--- src/rtl/sec_tick_gen.sv ---
// Front end for the seconds counter: 1 Hz srco tick, debounced run/stop toggle (enp)
// and a stretched active-low clear (clrn). All outputs come straight from flops.
module sec_tick_gen #(
    parameter int DIV       = 50000000,
    parameter int DB_CYCLES = 1000000,
    parameter int CLR_HOLD  = 4
) (
    input  logic clk,
    input  logic clr,
    input  logic btn_run,
    input  logic btn_clr,
    output logic srco,
    output logic enp,
    output logic clrn
);

    localparam int PW  = $clog2(DIV);
    localparam int DBW = $clog2(DB_CYCLES + 1);
    localparam int HW  = $clog2(CLR_HOLD + 1);

    typedef enum logic {IDLE = 1'b0, RUN = 1'b1} state_t;

    state_t         state, state_next;
    logic [1:0]     sync1, sync2, stable, stable_q;
    logic [DBW-1:0] db_cnt [2];
    logic [PW-1:0]  presc, presc_next;
    logic [HW-1:0]  hold, hold_next;
    logic           srco_next, clrn_next;
    logic           run_p, clr_p, clearing;

    // Bit 0 is the run button, bit 1 the clear button; both share the same
    // synchroniser and debounce structure.
    always_ff @(posedge clk or posedge clr) begin
        if (clr) begin
            sync1    <= '0;
            sync2    <= '0;
            stable   <= '0;
            stable_q <= '0;
            for (int i = 0; i < 2; i++) db_cnt[i] <= '0;
        end else begin
            sync1    <= {btn_clr, btn_run};
            sync2    <= sync1;
            stable_q <= stable;
            for (int i = 0; i < 2; i++) begin
                if (sync2[i] == stable[i]) begin
                    db_cnt[i] <= '0;
                end else if (db_cnt[i] == DBW'(DB_CYCLES - 1)) begin
                    stable[i] <= ~stable[i];
                    db_cnt[i] <= '0;
                end else begin
                    db_cnt[i] <= db_cnt[i] + 1'b1;
                end
            end
        end
    end

    assign run_p = stable[0] & ~stable_q[0];
    assign clr_p = stable[1] & ~stable_q[1];

    always_comb begin
        state_next = state;
        hold_next  = hold;
        presc_next = presc;
        srco_next  = 1'b0;

        if (run_p) state_next = (state == IDLE) ? RUN : IDLE;

        if (clr_p)
            hold_next = HW'(CLR_HOLD);
        else if (hold != '0)
            hold_next = hold - 1'b1;

        // The cycle carrying clr_p already counts as part of the hold, so the
        // prescaler restarts cleanly from zero when clrn returns high.
        clearing = clr_p || (hold != '0);

        if (clearing)
            presc_next = '0;
        else if (state == RUN)
            presc_next = (presc == PW'(DIV - 1)) ? '0 : presc + 1'b1;

        srco_next = (state == RUN) && !clearing && (presc == PW'(DIV - 1));
        clrn_next = (hold_next == '0);
    end

    always_ff @(posedge clk or posedge clr) begin
        if (clr) begin
            state <= IDLE;
            presc <= '0;
            hold  <= '0;
            srco  <= 1'b0;
            clrn  <= 1'b0;
        end else begin
            state <= state_next;
            presc <= presc_next;
            hold  <= hold_next;
            srco  <= srco_next;
            clrn  <= clrn_next;
        end
    end

    assign enp = (state == RUN);

endmodule

--- config.mk ---
export PLATFORM = asap7
export DESIGN_NAME = sec_tick_gen
export DESIGN_NICKNAME = d
export VERILOG_FILES = /design/src/rtl/sec_tick_gen.sv
export SDC_FILE = /design/constraint.sdc
export NUM_CORES = 1
export LEC_CHECK = 0
export ABC_AREA = 1
export BUFFER_PORTS_ARGS = -buffer_cell BUFx2_ASAP7_75t_R
export CORE_MARGIN = 3
export CORE_UTILIZATION = 40
export CORNER = TC
export CTS_CLUSTER_DIAMETER = 30
export DETAILED_ROUTE_END_ITERATION = 10
export PLACE_DENSITY = 0.58
export SETUP_SLACK_MARGIN = 15.0
export SLEW_MARGIN = 20
export SYNTH_ARGS = -nofsm -noshare
export SYNTH_HDL_FRONTEND = slang
export SYNTH_SLANG_ARGS = --single-unit
--- constraint.sdc ---
# times in ps, capacitances in fF
create_clock -name clk -period 302 [get_ports clk]
set_clock_uncertainty 5 [all_clocks]
set_input_delay 45.3 -clock clk [delete_from_list [all_inputs] [get_ports clk]]
set_output_delay 45.3 -clock clk [all_outputs]
set_load 2 [all_outputs]
==> results_dict.tcl <==
set metrics [dict create \
    status "complete, no violations" \
    fin_setup_tns_ps 0 \
    cp.required_ps 345 \
    worstMarginPinSlew_ps 159 \
    synth-seq-cells 80 \
    p_clk_share_pct 48.7 \
    clockBufferDepth 2 \
    fin_nets 625 \
    final_common_cell "NOR2x1" \
    combPwrFrac_pct 6.7 \
    cts_root_buffer "BUFx4" \
    io_buffers 6 \
    grt_max_degree 81 \
    synth_xor_area_share_pct 3.19 \
    h-tree-depth 3 \
    holdWs_ps 0.731 \
    powerDensity_nw_per_um2 5010 \
    coreArea_um2 171 \
    cts_tree "done" \
    cp-end-kind "flip-flop" \
    p_sw_uw 143 \
    crit_top_cell "NOR2x1" \
    cp-start-kind "flip-flop" \
    gp_congestion 0.542 \
    synth_top_area_cell "DFFASRHQNx1" \
    ant_nets 0 \
    synthToLayoutAreaGrowth_pct 15.2 \
    critPathKind "reg2reg" \
    die-area_um2 371 \
    power_uw 406 \
    die_w_um 19.3 \
    critPathSlowestCell "DFFASRHQNx1" \
    cpPeakStageDelay_ps 82 \
    clock_sinks 80 \
    insertion_delay_ps 66 \
    setup_violations 0 \
    p_leak_nw 55.9 \
    cts_buffers 9 \
    yosys_warnings 1 \
    hpwlAfterDp_um 860 \
    nFillCells 909 \
    drtIter0Drc 104 \
    std_cell_rows 48 \
    synth_top_area_share_pct 43.1 \
    netlist_top_cells_area "DFFASRHQNx1 43%, NOR2x1 10%, NAND2x1 8.6%" \
    synth_comb_area_leader "simple AND/OR/NAND/NOR gates" \
    syn_inst 502 \
    grt_pass1_vias 4151 \
    viasPerCell 6.02 \
    finalMaxSlewViolations 0 \
    mostFrequentLayoutCells "81 x NOR2x1, 80 x DFFASRHQNx1, 80 x TIEHIx1, 68 x NAND2x1, 63 x INVx1" \
    avgSynthCellArea_um2 0.140 \
    routed_wl_um 1150 \
    vias 4343 \
    fin_crit_sh_pct 91.6 \
    initial_core_util_pct 41.0 \
    p_seq_share_pct 44.5 \
    drive_gt1_share_pct 22.0 \
    die_y_um 19.3 \
    synth_compound_area_share_pct 10.8 \
    swShare_pct 35.3 \
    cp.arrival_ps 320 \
    finalHoldViolCount 0 \
    first_pass_iters 3 \
    detailedPlace.worstSlack_ps 15.6 \
    ios 7 \
    fmaxAchievable_mhz 3610 \
    synth-simple-area-share_pct 37.4 \
    diodes 0 \
    synth-async-reset-ratio_pct 100 \
    ir_worst_vdd_uv 2090 \
    wl_per_cell_um 1.60 \
    syn-cell-area_um2 70.3 \
    drc 0 \
    cap_viol_max_count 0 \
    worstPathCellList "NOR2x2 > NAND2x2 > NOR2x1 > NAND2x1 > NOR2x1 > XOR2x2 > NOR2x1" \
    synthAdderAreaFrac_pct 0 \
    synthFlopType "DFFASRHQNx1" \
    rsz0062_at_grt "false" \
    grt-ovfl-total 0 \
    critPathMaxFanout 5 \
    path_delay_family "simple AND/OR/NAND/NOR gates" \
    clkTransAtPathRegs_ps 29 \
    critPathBufInv 0 \
    p_int_uw 262 \
    ys_seq_area_share_pct 43.1 \
    grt_pass1_wl_um 1920 \
    track_usage_pct 3.95 \
    fin_crit_ps 277 \
    fin_ws_ps 25.2 \
    hold_path.class "in2async" \
    yosysUniqueCellTypes 31 \
    slew_headroom_pct 50.3 \
]
-- cell type report --
cell class	count	area [um2]	area share [%]
multi-input cells	343	36.2	44.7
flip-flops and latches	80	30.3	37.5
clock inverters	6	0.510	0.630
repair buffers	37	3.34	4.12
inverters	70	3.21	3.96
well taps	96	2.80	3.46
clock buffers	10	1.12	1.39
tie cells	80	3.50	4.32
-- routing by layer --
metal  wire (um)  up-vias  global-route usage (%)
M1             -     1743                       -
M2           461     2472                    8.41
M3           617      113                    8.30
M4            54       15                    1.25
M5            21        0                    1.12
M6             0        0                       0
M7             0        -                       0
-- tightest hold or removal path: cells and delay by family --
family | cells | cell delay, ps
buffers and inverters | 3 | 67
-- registers in the layout, indices dropped and copies added (netlist names) --
name and cells:
stable 2, sync1 2, enp 1, srco 1, presc 26, clrn 1
hold 3, sync2 2, stable_q 2, db_cnt 40
-- worst paths after layout --
path,startpoint,end,slack [ps],depth (start not counted)
setup / recovery,presc[0],presc[13],25,7
hold / removal,clr,db_cnt[38],0.7,3
setup reg to reg,presc[0],presc[13],25,7
hold reg to reg,sync1[0],sync2[0],40,1
max in group asynchronous,clr,presc[16],235,3
min in group clk,btn_clr,sync1[1],7,3
-- power groups by stage --
| stage | Clock, mW | Combinational, mW | Sequential [mW] |
|---|---|---|---|
| detailed placement | 0 | 0.0249 | 0.187 |
| global route | 0.214 | 0.0295 | 0.181 |
| global placement | 0 | 0.0247 | 0.187 |
| finish | 0.198 | 0.0274 | 0.181 |
| CTS | 0.202 | 0.0258 | 0.181 |
| floorplan | 0 | 0.0210 | 0.187 |
-- synth_stat cells (13+ instances only) --
library cell  number
AND2x2            14
AND3x1            30
AOI21x1           15
DFFASRHQNx1       80
INVx1             65
NAND2x1           69
NAND2x2           13
NAND3x1           14
NOR2x1            81
OA21x2            17
OAI21x1           20
-- through the flow --
| step | cells | util (%) | instance area (um2) |
|---|---|---|---|
| finish | 722 | 47.2 | 81.0 |
| floorplan | 581 | - | 73.7 |
| global route | 722 | 47.2 | 81.0 |
| global placement | 691 | 45.4 | 77.8 |
| CTS | 712 | 46.6 | 79.8 |
| detailed placement | 691 | 45.4 | 77.8 |
-- kinds of logic after synthesis --
family                    count (synthesis)
AOI/OAI and AO/OA                        69
xor gates and xnor gates                 14
buffers and inverters                    78
DFF                                      80
other                                     1
and+or+nand+nor                         260
-- repair_timing --
| item | CTS | global route |
|---|---|---|
| pin swaps | 0 | 3 |
| endpoints found under the setup margin | 3 | 13 |
| resized for setup | 0 | 3 |
| setup buffers | 1 | 9 |
| hold endpoints to repair | 2 | 1 |
| hold buffers | 4 | 1 |
No activity file was read; power rests on OpenSTA's default activity.
